### config.mk
export PLATFORM = ihp-sg13g2
export DESIGN_NAME = uart_tx_scheduler
export DESIGN_NICKNAME = d
export VERILOG_FILES = /design/src/rtl/uart_ctrl_pkg.sv /design/src/rtl/rr_arbiter.sv /design/src/rtl/uart_tx_scheduler.sv
export SDC_FILE = /design/constraint.sdc
export NUM_CORES = 1
export LEC_CHECK = 0
export ABC_AREA = 1
export BUFFER_PORTS_ARGS = -buffer_cell sg13g2_buf_2
export CAP_MARGIN = 40
export CORE_UTILIZATION = 35
export DETAILED_ROUTE_END_ITERATION = 16
export GPL_TIMING_DRIVEN = 0
export PLACE_DENSITY = 0.54
export SLEW_MARGIN = 20
export SYNTH_ARGS = -nofsm -noshare
export SYNTH_HDL_FRONTEND = slang
export SYNTH_SLANG_ARGS = --single-unit
### constraint.sdc
create_clock -name Clk -period 1.7 [get_ports Clk]
set_input_delay 0.425 -clock Clk [delete_from_list [all_inputs] [get_ports Clk]]
set_output_delay 0.425 -clock Clk [all_outputs]
set_load 0.02 [all_outputs]
### src/rtl/uart_ctrl_pkg.sv
// Shared types and constants for the UART transmit control blocks.
package uart_ctrl_pkg;

    typedef enum logic [1:0] {
        ST_IDLE = 2'd0,
        ST_LOAD = 2'd1,
        ST_WAIT = 2'd2,
        ST_GAP  = 2'd3
    } state_t;

    localparam int UART_BAUD_DIV = 325;
    localparam int UART_NBITS    = 8;
    localparam int LOAD_CYCLES   = 2;

endpackage

### src/rtl/rr_arbiter.sv
// Combinational round-robin arbiter: first set request at or above ptr, with wrap.
module rr_arbiter #(
    parameter int NREQ = 4,
    parameter int IW   = $clog2(NREQ)
) (
    input  logic [NREQ-1:0] req,
    input  logic [IW-1:0]   ptr,
    output logic [NREQ-1:0] gnt,
    output logic [IW-1:0]   gnt_idx
);

    localparam int IW1 = IW + 1;

    logic [IW1-1:0] cand;
    logic           found;

    always_comb begin
        gnt     = '0;
        gnt_idx = '0;
        found   = 1'b0;
        cand    = '0;
        for (int i = 0; i < NREQ; i++) begin
            cand = {1'b0, ptr} + IW1'(i);
            if (cand >= IW1'(NREQ)) begin
                cand = cand - IW1'(NREQ);
            end
            if (!found && req[cand[IW-1:0]]) begin
                found   = 1'b1;
                gnt_idx = cand[IW-1:0];
            end
        end
        gnt[gnt_idx] = found;
    end

endmodule

### src/rtl/uart_tx_scheduler.sv
// Shares one UART transmitter among NREQ requesters, round-robin, with done/timeout and idle gap.
//   state | meaning
//   IDLE  | waiting for any request; grant registered on exit
//   LOAD  | TxEn high for LOAD_CYCLES with latched byte
//   WAIT  | waiting for synchronized TxDone rise or timeout
//   GAP   | enforced idle so the transmitter returns to idle
module uart_tx_scheduler
    import uart_ctrl_pkg::*;
#(
    parameter int NREQ           = 4,
    parameter int TIMEOUT_CYCLES = 100000,
    parameter int GAP_CYCLES     = 400
) (
    input  logic                       Clk,
    input  logic                       Rst_n,
    input  logic [NREQ-1:0]            Req,
    input  logic [UART_NBITS*NREQ-1:0] ReqData,
    output logic [NREQ-1:0]            Ack,
    output logic                       Err,
    output logic                       Busy,
    output logic [UART_NBITS-1:0]      TxData,
    output logic                       TxEn,
    input  logic                       TxDone
);

    localparam int IW = $clog2(NREQ);
    localparam int TW = $clog2(TIMEOUT_CYCLES);
    localparam int GW = $clog2(GAP_CYCLES);

    state_t                  state_q, state_d;
    logic [IW-1:0]           ptr_q, ptr_d;
    logic [IW-1:0]           gidx_q, gidx_d;
    logic [NREQ-1:0]         gnt_q, gnt_d;
    logic [UART_NBITS-1:0]   data_q, data_d;
    logic [TW-1:0]           tcnt_q, tcnt_d;
    logic [GW-1:0]           gcnt_q, gcnt_d;
    logic [NREQ-1:0]         ack_q, ack_d;
    logic                    err_q, err_d;
    logic [2:0]              sync_q, sync_d;

    logic [NREQ-1:0]         arb_gnt;
    logic [IW-1:0]           arb_idx;
    logic [UART_NBITS-1:0]   arb_data;
    logic                    done_rise;

    rr_arbiter #(.NREQ(NREQ), .IW(IW)) u_arb (
        .req     (Req),
        .ptr     (ptr_q),
        .gnt     (arb_gnt),
        .gnt_idx (arb_idx)
    );

    always_comb begin
        arb_data = '0;
        for (int i = 0; i < NREQ; i++) begin
            if (arb_idx == IW'(i)) begin
                arb_data = ReqData[UART_NBITS*i +: UART_NBITS];
            end
        end
    end

    // Two synchronizer stages followed by the edge register; a level already high is not an edge.
    assign sync_d    = {sync_q[1:0], TxDone};
    assign done_rise = sync_q[1] & ~sync_q[2];

    always_comb begin
        state_d = state_q;
        ptr_d   = ptr_q;
        gidx_d  = gidx_q;
        gnt_d   = gnt_q;
        data_d  = data_q;
        tcnt_d  = tcnt_q + 1'b1;
        gcnt_d  = gcnt_q + 1'b1;
        ack_d   = '0;
        err_d   = 1'b0;
        case (state_q)
            ST_IDLE: begin
                tcnt_d = '0;
                gcnt_d = '0;
                if (|arb_gnt) begin
                    gnt_d   = arb_gnt;
                    gidx_d  = arb_idx;
                    data_d  = arb_data;
                    state_d = ST_LOAD;
                end
            end
            ST_LOAD: begin
                tcnt_d = '0;
                if (gcnt_q == GW'(LOAD_CYCLES - 1)) begin
                    gcnt_d  = '0;
                    state_d = ST_WAIT;
                end
            end
            ST_WAIT: begin
                gcnt_d = '0;
                if (done_rise || (tcnt_q == TW'(TIMEOUT_CYCLES - 1))) begin
                    ack_d   = gnt_q;
                    err_d   = ~done_rise;
                    tcnt_d  = '0;
                    ptr_d   = (gidx_q == IW'(NREQ - 1)) ? '0 : gidx_q + 1'b1;
                    state_d = ST_GAP;
                end
            end
            ST_GAP: begin
                tcnt_d = '0;
                if (gcnt_q == GW'(GAP_CYCLES - 1)) begin
                    gcnt_d  = '0;
                    state_d = ST_IDLE;
                end
            end
            default: begin
                state_d = ST_IDLE;
            end
        endcase
    end

    always_ff @(posedge Clk or negedge Rst_n) begin
        if (!Rst_n) begin
            state_q <= ST_IDLE;
            ptr_q   <= '0;
            gidx_q  <= '0;
            gnt_q   <= '0;
            data_q  <= '0;
            tcnt_q  <= '0;
            gcnt_q  <= '0;
            ack_q   <= '0;
            err_q   <= 1'b0;
            sync_q  <= '0;
        end else begin
            state_q <= state_d;
            ptr_q   <= ptr_d;
            gidx_q  <= gidx_d;
            gnt_q   <= gnt_d;
            data_q  <= data_d;
            tcnt_q  <= tcnt_d;
            gcnt_q  <= gcnt_d;
            ack_q   <= ack_d;
            err_q   <= err_d;
            sync_q  <= sync_d;
        end
    end

    assign TxEn   = (state_q == ST_LOAD);
    assign TxData = data_q;
    assign Busy   = (state_q != ST_IDLE);
    assign Ack    = ack_q;
    assign Err    = err_q;

endmodule

==> results of run 1 <==
-- through the flow --
step                      TNS [ns]  hold WS [ns]  cells
after floorplan                  0         0.184    333
after CTS                  -0.0334         0.203    415
final                            0         0.202    423
after global routing             0         0.209    423
after detailed placement     -2.74         0.184    402
after global placement       -1.15         0.185    386
-- what timing repair did --
action	CTS	global route
setup endpoints to repair	14	15
gates resized for setup	6	23
setup buffers	0	8
pin swaps	0	6
-- worst register-to-register path: cells and delay by family (launching register included) --
family,cells,stage delay (ns)
simple gates,6,0.48
flops,1,0.20
buf+inv,8,0.64
compound gates,1,0.11
-- Yosys cell counts, types with 2 or more instances --
cell type / instances / area, sq um
nor2_1: 65 / 472
dfrbpq_1: 52 / 2550
nand2_1: 46 / 334
inv_1: 40 / 218
nand3_1: 31 / 281
nor3_1: 24 / 218
nor2b_1: 18 / 163
a21oi_1: 13 / 118
o21ai_1: 9 / 81.6
nand4_1: 4 / 43.5
and2_1: 3 / 27.2
buf_2: 3 / 27.2
nand2_2: 3 / 32.7
nor3_2: 3 / 49.0
xnor2_1: 3 / 43.5
a21o_1: 2 / 25.4
nand2b_1: 2 / 18.1
nand2b_2: 2 / 29.0
nand3b_1: 2 / 25.4
-- metal layers --
| layer | global-route usage [%] | routed length, um | up-vias |
|---|---|---|---|
| Metal1 | - | - | 1292 |
| Metal2 | 12.1 | 4530 | 1024 |
| Metal3 | 9.83 | 4560 | 13 |
| Metal4 | 0 | 43 | 0 |
| Metal5 | 0 | 0 | - |
-- kinds of logic after synthesis --
family                 Yosys count  synth area share [%]
buffers and inverters           46                  5.83
AO/OA/AOI/OAI                   25                  4.86
AND/OR/NAND/NOR                206                  35.6
flip-flops                      52                  52.5
XOR/XNOR                         4                  1.20
-- power groups by stage --
| stage | combinational, mW | sequential (mW) | clock, mW |
|---|---|---|---|
| 6_report | 1.86 | 2.12 | 0.464 |
| 5_1_grt | 2.06 | 2.14 | 0.526 |
| 4_1_cts | 1.61 | 2.12 | 0.481 |
| 3_5_place_dp | 1.58 | 2.14 | 0 |
| 3_3_place_gp | 1.52 | 2.14 | 0 |
| 2_1_floorplan | 1.05 | 2.17 | 0 |
-- cell type report --
cell class | count | area, sq um
Inverter | 41 | 227
Clock buffer | 9 | 131
Fill cell | 835 | 7500
Buffer | 5 | 58.1
Multi-Input combinational cell | 235 | 2070
Clock inverter | 4 | 21.8
Timing Repair Buffer | 77 | 722
Sequential cell | 52 | 2550
-- layout by cell type, fill, tap and decap left out, types with 4 or more instances in the layout --
cell and n:
nand2_1 40, nor2b_1 17, nand4_1 4, nor2_1 59
nor3_1 24, nand2_2 9, buf_4 13, dfrbpq_1 51
inv_1 43, a21oi_1 12, buf_1 16, nand3_1 31
buf_2 59, nor2_2 7, o21ai_1 9
-- worst max path at each step --
stage,end,slack (ns),cells past startpoint
final,gidx_q[1],0.15,15
after global routing,TxData[4],0.005,18
after CTS,TxData[4],-0.01,16
after detailed placement,TxData[3],-0.35,16
after global placement,TxData[3],-0.20,14
after floorplan,TxData[3],0.26,13
-- registers in the layout (all words and copies together) (netlist names) --
| signal | flops |
|---|---|
| tcnt_q | 17 |
| state_q | 2 |
| gnt_q | 4 |
| ptr_q | 2 |
| Err | 1 |
| gcnt_q | 9 |
| sync_q | 3 |
| Ack | 4 |
| gidx_q | 2 |
| TxData | 8 |
==> run_results.csv, run 1 <==
group,metric,value,unit
status,status,"completed",
power_and_ir_drop,power_density,768,nW/um^2
synthesis,syn_nets,372,
worst_setup_path,cp.arrival,1.67,ns
synthesis,syn_area,4850,sq um
worst_setup_path,r2r_slack,0.15,ns
global_route,grt_pass1_vias,2423,
placed_design,place_hpwl,7190,um
power_and_ir_drop,vdd_drop_max,8.56,mV
timing,setup_slack,0.149,ns
die,rows,30,
power_and_ir_drop,switching_share,32.3,%
worst_setup_path,max_stage_delay,0.20,ns
worst_setup_path,cp_max_fo,8,
power_and_ir_drop,p_seq_share,47.7,%
detailed_routing,firstDrtPassIters,4,
timing,max_slew_margin,90.5,%
finish,fin_area,5780,sq um
global_route,grt_overflow,0,
worst_setup_path,r2r-start,"ptr_q[0]",
worst_setup_path,r2r-end,"gidx_q[1]",
synthesis,synth_seq_cells,52,
timing,final_hold_viol_count,0,
die,die_area,23300,sq um
global_route,antenna_found_initial,0,
global_route,grt_use_total,5.42,%
die,die_w,153,um
die,io_pins,54,
cts,numCtsBuffers,9,
timing,max_freq,645,MHz
cts,h-tree-depth,3,
worst_setup_path,path_cells,"buf_8 -> buf_4 -> nor2_1 -> nand2b_1 -> nand2_2 -> inv_1 -> nand2_2 -> inv_1 -> nor2_2 -> buf_8 -> inv_2 -> buf_2 -> buf_4 -> nor2_1 -> a21o_1",
detailed_routing,routed_wirelength,9140,um
worst_setup_path,end_kind,"flop",
synthesis,synthFlopType,"dfrbpq_1",
worst_setup_path,path_buf_inv,8,
placed_design,place.gp.congestion,0.580,
power_and_ir_drop,comb_power_share,41.8,%
worst_setup_path,start_kind,"flop",
timing,finalCriticalPeriod,1.55,ns
synthesis,yosys.cell_types.count,27,
synthesis,ys_seq_area_share,52.5,%
power_and_ir_drop,finalPower,4.44,mW
detailed_routing,route.detailed.drc,0,
worst_setup_path,reg2reg_depth,15,
finish,fin_nets,460,
hold_path,whs_path_depth,0,
finish,synthToLayoutAreaGrowth,19.2,%
synthesis,avgSynthCellArea,14.6,sq um
finish,finish.utilization,43.5,%
flow_run,drv_cap,0,
global_route,grt_max_degree,9,
cts,cts_tree,"built",
timing,fin_crit_sh,91.2,%
die,initial_core_util,36.5,%
worst_setup_path,crit_path_start,"ptr_q[0]",
finish,drive_gt1_share,24.1,%
placed_design,portBuffers,53,
worst_setup_path,critical_path.top_delay_family,"buffers and inverters",
cts,clockBufferDepth,2,
power_and_ir_drop,p_leak,492,nW
die,nWellTaps,0,
power_and_ir_drop,switchingPower,1.44,mW
detailed_routing,num_vias,2329,
placed_design,post-place-ws,-0.351,ns
detailed_routing,avgRoutedWirePerCell,21.6,um
global_route,grt_pass1_wl,14500,um
cts,cts_hold_buf,0,
timing,setup_viol,0,
timing,fin_skew,0.00759,ns
hold_path,min_to,"sync_q[1]",
detailed_routing,drt_iter0_markers,161,
worst_setup_path,worstPathRequired,1.82,ns
detailed_routing,final_antenna_net_count,0,
timing,slew_violations,0,
synthesis,syn-instance-count,333,
cts,cts-root-buf,"buf_4",
detailed_routing,via_per_inst,5.51,
timing,fanout_violations,0,
synthesis,synth_warnings,1,
hold_path,holdCritStartpoint,"sync_q[0]",
hold_path,min_path_type,"flop to flop",
power_and_ir_drop,p_int,3.00,mW
placed_design,placed_area,5450,sq um
power_and_ir_drop,clockPowerShare,10.5,%
cts,path_clk_slew,0.05,ns
die,core,13300,sq um
worst_setup_path,crit_slowest_cell,"dfrbpq_2",
cts,cts_sinks,52,
finish,num_antenna_cells,0,
timing,rsz0062_at_grt,"no",
worst_setup_path,critPathKind,"flop to flop",
timing,tightest_slew,0.237,ns
cts,clkLatencyLatePin,0.24,ns
die,die_y,153,um
No activity file was read; power rests on OpenSTA's default activity.
==> inputs of run 2 (changes only) <==
--- a/config.mk
+++ b/config.mk
@@ -11,8 +11,8 @@
 export CORE_UTILIZATION = 35
 export DETAILED_ROUTE_END_ITERATION = 16
 export GPL_TIMING_DRIVEN = 0
-export PLACE_DENSITY = 0.54
-export SLEW_MARGIN = 20
+export PLACE_DENSITY = 0.6
+export SLEW_MARGIN = 10
 export SYNTH_ARGS = -nofsm -noshare
 export SYNTH_HDL_FRONTEND = slang
 export SYNTH_SLANG_ARGS = --single-unit
==> run_results.csv, run 2 (synthesis results as in run 1) <==
group,metric,value,unit
global_route,grt_pass1_vias,2525,
die,nWellTaps,0,
timing,slew_violations,0,
timing,fin_crit_sh,92.3,%
timing,whs,0.208,ns
finish,final_cell_mix,"61 x nor2_1, 58 x buf_2, 51 x dfrbpq_1",
placed_design,dp.cells,403,
detailed_routing,final_antenna_net_count,0,
global_route,grt_pass1_wl,15200,um
finish,num_antenna_cells,0,
flow_run,drv_cap,0,
global_route,grt_max_degree,9,
timing,fin_skew,0.00724,ns
finish,final_common_cell,"nor2_1",
status,status,"completed",
cts,clkLatencyLatePin,0.24,ns
worst_setup_path,critPathKind,"flop to flop",
finish,drive_gt1_share,21.7,%
detailed_routing,route.detailed.drc,0,
detailed_routing,routed_wirelength,9210,um
detailed_routing,via_per_inst,5.58,
die,io_pins,54,
placed_design,place_hpwl,7230,um
finish,fin_nets,466,
power_and_ir_drop,power_density,761,nW/um^2
power_and_ir_drop,vdd_drop_max,9.14,mV
timing,final_hold_viol_count,0,
placed_design,place.gp.congestion,0.543,
worst_setup_path,cp_max_fo,8,
timing,finalCriticalPeriod,1.57,ns
die,rows,30,
hold_path,min_path_type,"flop to flop",
finish,largest_register_ffs,17,
timing,max_slew_margin,90.3,%
worst_setup_path,end_kind,"flop",
finish,stdcell_count,429,
detailed_routing,firstDrtPassIters,4,
placed_design,portBuffers,53,
cts,cts_tree,"built",
cts,cts_hold_buf,0,
global_route,antenna_found_initial,0,
timing,setup_viol,0,
worst_setup_path,worstPathRequired,1.83,ns
die,initial_core_util,36.5,%
finish,num-fill-cells,843,
detailed_routing,avgRoutedWirePerCell,21.5,um
cts,cts_sinks,52,
worst_setup_path,start_kind,"flop",
die,die_w,153,um
cts,path_clk_slew,0.05,ns
global_route,grt_overflow,0,
die,core,13300,sq um
finish,synthToLayoutAreaGrowth,19.3,%
timing,tightest_slew,0.242,ns
die,die_area,23300,sq um
detailed_routing,num_vias,2393,
power_and_ir_drop,p_leak,489,nW
worst_setup_path,cp.arrival,1.70,ns
power_and_ir_drop,finalPower,4.40,mW
global_route,grt_use_total,5.67,%
detailed_routing,drt_iter0_markers,95,
cts,cts-root-buf,"buf_4",
timing,max_freq,637,MHz
finish,regMostFlops,"tcnt_q",
cts,numCtsBuffers,9,
timing,fanout_violations,0,
cts,h-tree-depth,3,
die,die_y,153,um
cts,clockBufferDepth,2,
[run 2: layout make-up]
cell class / count / area (sq um) / area share (%)
Clock buffer: 9 / 131 / 2.26
Inverter: 41 / 227 / 3.92
Timing Repair Buffer: 83 / 742 / 12.8
Buffer: 5 / 72.6 / 1.25
Sequential cell: 52 / 2550 / 44.0
Clock inverter: 4 / 21.8 / 0.376
Multi-Input combinational cell: 235 / 2050 / 35.3
[run 2: metrics by stage]
step                      cell area, sq um  TNS, ns  setup WS, ns  utilization [%]
after floorplan                       4850        0         0.260                -
after global placement                5330   -0.529        -0.121             40.2
after detailed placement              5460    -2.44        -0.290             41.1
after CTS                             5640        0        0.0115             42.5
after global routing                  5790  -0.0248       -0.0140             43.6
final                                 5790        0         0.131             43.6
[run 2: worst paths after layout]
check,start,slack (ns),endpoint,cells after the start
max,ptr_q[0],0.13,TxData[3],16
min,sync_q[0],0.21,sync_q[1],0
max reg2reg,ptr_q[0],0.13,TxData[3],16
min reg2reg,sync_q[0],0.21,sync_q[1],0
max in group asynchronous,Rst_n,0.67,gnt_q[1],4
min in group asynchronous,Rst_n,0.65,gcnt_q[3],3
[run 2: metal layers]
layer | GRT usage [%] | routed length, um | part of all wire [%]
Metal5 | 0 | 0 | 0
Metal4 | 0.157 | 136 | 1.5
Metal3 | 9.57 | 4300 | 47
Metal2 | 13.4 | 4770 | 52
[run 2: critical path, cell delays in order, from the launching register on]
cell      delay (ns)
dfrbpq_2        0.20
buf_8           0.07
buf_4           0.10
nor2_1          0.05
nand2b_1        0.11
nand2_2         0.06
inv_1           0.03
nand2_1         0.06
inv_1           0.05
nor2_2          0.10
buf_8           0.11
inv_2           0.07
buf_2           0.10
buf_4           0.09
a21oi_1         0.07
nor2b_1         0.13
nor2_1          0.05
[run 2: repair_timing]
item	CTS	global route
gates resized for setup	10	12
setup buffers	0	13
endpoints found under the hold margin	0	0
pin swaps	0	7
endpoints found under the setup margin	13	14
[run 2: where the power goes]
group	switching [mW]	total, mW	internal [mW]
logic	1.05	1.81	0.761
registers	0.108	2.12	2.01
clock network	0.266	0.469	0.202
==> inputs of run 3 (changes only) <==
--- a/config.mk
+++ b/config.mk
@@ -5,7 +5,6 @@
 export SDC_FILE = /design/constraint.sdc
 export NUM_CORES = 1
 export LEC_CHECK = 0
-export ABC_AREA = 1
 export BUFFER_PORTS_ARGS = -buffer_cell sg13g2_buf_2
 export CAP_MARGIN = 40
 export CORE_UTILIZATION = 35
==> run_results.csv, run 3 <==
group,metric,value,unit
status,status,"completed",
cts,cts-root-buf,"buf_4",
synthesis,yosys.area.top_type,"dfrbpq_1",
worst_setup_path,max_stage_delay,0.28,ns
placed_design,portBuffers,53,
timing,fin_crit_sh,87.8,%
timing,rsz0062_at_grt,"no",
finish,num_antenna_cells,0,
detailed_routing,routed_wirelength,9350,um
synthesis,syn_nets,322,
global_route,grt_pass1_wl,15000,um
power_and_ir_drop,comb_power_share,18.0,%
detailed_routing,drt_iter0_markers,135,
cts,path_clk_slew,0.05,ns
finish,largest_register_ffs,17,
power_and_ir_drop,switching_share,21.7,%
synthesis,ys_seq_area_share,52.2,%
die,io_pins,54,
timing,tightest_slew,0.298,ns
cts,cts_sinks,52,
global_route,grt_use_total,5.65,%
finish,final_common_cell,"buf_2",
synthesis,synth_warnings,1,
hold_path,min_path_type,"flop to flop",
cts,clockBufferDepth,2,
global_route,globalRoutemetal4Util,0,%
synthesis,synthFlopType,"dfrbpq_1",
synthesis,yosysMostFrequentCell,"dfrbpq_1",
synthesis,synth_top_area_share,52.2,%
synthesis,yosys.cell_types.count,29,
finish,final_cell_mix,"57 x buf_2, 52 x dfrbpq_1, 32 x nor2_1",
die,die_y,153,um
placed_design,dp.cells,356,
die,core,13300,sq um
cts,clkLatencyLatePin,0.23,ns
die,die_w,153,um
global_route,busiest_layer,"Metal2",
finish,stdcell_count,372,
power_and_ir_drop,p_int,2.23,mW
timing,finalCriticalPeriod,1.49,ns
worst_setup_path,path_cells,"buf_2 -> nor4_1 -> or2_1 -> buf_1 -> or4_1 -> buf_2 -> buf_1 -> a21oi_1 -> or3_1",
detailed_routing,wl_metal2,4570,um
cts,cts_tree,"built",
finish,finish.utilization,42.6,%
timing,final_hold_viol_count,0,
worst_setup_path,end_kind,"flop",
finish,synthToLayoutAreaGrowth,16.4,%
worst_setup_path,cp.arrival,1.61,ns
timing,max_freq,670,MHz
power_and_ir_drop,p_seq_share,65.7,%
power_and_ir_drop,switchingPower,0.620,mW
global_route,gr-usage-metal3,9.74,%
flow_run,drv_cap,0,
global_route,antenna_found_initial,0,
detailed_routing,final_antenna_net_count,0,
timing,max_slew_margin,88.1,%
worst_setup_path,critPathKind,"input port to flop",
worst_setup_path,r2r_slack,0.22,ns
detailed_routing,num_vias,2251,
timing,slew_violations,0,
synthesis,synth_area_leaders,"dfrbpq_1 52%, o21ai_1 5.2%, nor2_1 4.8%",
die,die_area,23400,sq um
worst_setup_path,crit_slowest_cell,"nor4_1",
timing,fin_skew,0.00637,ns
cts,cts_hold_buf,0,
worst_setup_path,path_buf_inv,4,
finish,multi_input_area,2140,sq um
die,nWellTaps,0,
die,rows,30,
power_and_ir_drop,finalPower,2.86,mW
worst_setup_path,start_kind,"input port",
finish,fin_nets,409,
global_route,grt_overflow,0,
detailed_routing,avgRoutedWirePerCell,25.1,um
finish,drive_gt1_share,18.8,%
power_and_ir_drop,vdd_drop_max,12.2,mV
power_and_ir_drop,p_leak,498,nW
timing,setup_viol,0,
synthesis,avgSynthCellArea,17.2,sq um
synthesis,synth_common_cells,"52 x dfrbpq_1, 32 x nor2_1, 28 x o21ai_1, 18 x and2_1",
global_route,grt_max_degree,9,
power_and_ir_drop,power_density,503,nW/um^2
worst_setup_path,cp_max_fo,8,
synthesis,synth_seq_cells,52,
finish,seqCellArea,2550,sq um
finish,num-fill-cells,844,
global_route,grt_pass1_vias,2450,
finish,regMostFlops,"tcnt_q",
power_and_ir_drop,clockPowerShare,16.2,%
global_route,grtUsagemetal2,13.3,%
detailed_routing,wl_metal4,208,um
worst_setup_path,critical_path.top_delay_family,"simple AND/OR/NAND/NOR gates",
cts,numCtsBuffers,9,
die,initial_core_util,36.6,%
synthesis,syn-instance-count,283,
detailed_routing,firstDrtPassIters,4,
placed_design,place.gp.congestion,0.575,
timing,fanout_violations,0,
cts,h-tree-depth,3,
placed_design,place_hpwl,7370,um
detailed_routing,route.detailed.drc,0,
worst_setup_path,worstPathRequired,1.82,ns
detailed_routing,via_per_inst,6.05,
cts,cts_resized,0,
detailed_routing,wl_metal3,4570,um
synthesis,syn_area,4880,sq um
==> run 3: kinds of logic (layout without fill, tap and decap cells) <==
logic type	count (synthesis)	after routing	synth area share [%]
compound gates	52	52	10.9
xor+xnor	24	24	7.14
buf+inv	23	112	3.87
flops	52	52	52.2
mux	2	2	0.744
simple gates	130	130	25.2
==> run 3: power groups by stage <==
stage	clock, mW	sequential (mW)	combinational [mW]
after floorplan	0	1.89	0.330
after global routing	0.527	1.89	0.571
after detailed placement	0	1.90	0.511
after global placement	0	1.90	0.478
after CTS	0.484	1.88	0.514
final	0.464	1.88	0.515
==> run 3: repair_timing <==
item,in CTS,in global routing
setup buffers,0,3
hold endpoints to repair,0,0
endpoints found under the setup margin,0,8
==> run 3: layer usage <==
| layer | vias to the layer above | share of wire (%) |
|---|---|---|
| Metal1 | 1199 | - |
| Metal2 | 1017 | 49 |
| Metal3 | 35 | 49 |
| Metal4 | 0 | 2.2 |
| Metal5 | - | 0 |
==> run 3: final cells by class <==
class / count / share of cell area, %
multi-input cells: 208 / 37.7
clock inverters: 4 / 0.383
inverters: 9 / 0.863
clock buffers: 9 / 2.30
plain buffers: 14 / 2.46
flip-flops and latches: 52 / 44.9
repair buffers: 76 / 11.4
==> run 3: worst reg2reg max path, stage by stage, from the launching register on <==
cell      delay, ns
dfrbpq_1       0.27
nand2_1        0.10
a221oi_1       0.16
buf_1          0.18
buf_2          0.12
buf_1          0.15
o21ai_1        0.10
a221oi_1       0.18
or3_1          0.11
==> run 3: through the flow <==
step                setup slack [ns]  instance area [sq um]  TNS, ns  hold slack [ns]
global placement               0.105                   5360        0            0.186
floorplan                      0.404                   4880        0            0.184
finish                         0.208                   5680        0            0.197
CTS                            0.126                   5660        0            0.194
global route                  0.0698                   5680        0            0.201
detailed placement           -0.0554                   5500   -0.307            0.184
==> run 3: final timing paths <==
kind | from | endpoint | cells after the start
worst max-delay path | Req[2] | TxData[0] | 9
worst min-delay path | sync_q[0] | sync_q[1] | 0
worst max register to register | ptr_q[1] | TxData[2] | 8
worst min register to register | sync_q[0] | sync_q[1] | 0
max in group asynchronous | Rst_n | tcnt_q[11] | 5
min in group asynchronous | Rst_n | tcnt_q[2] | 2
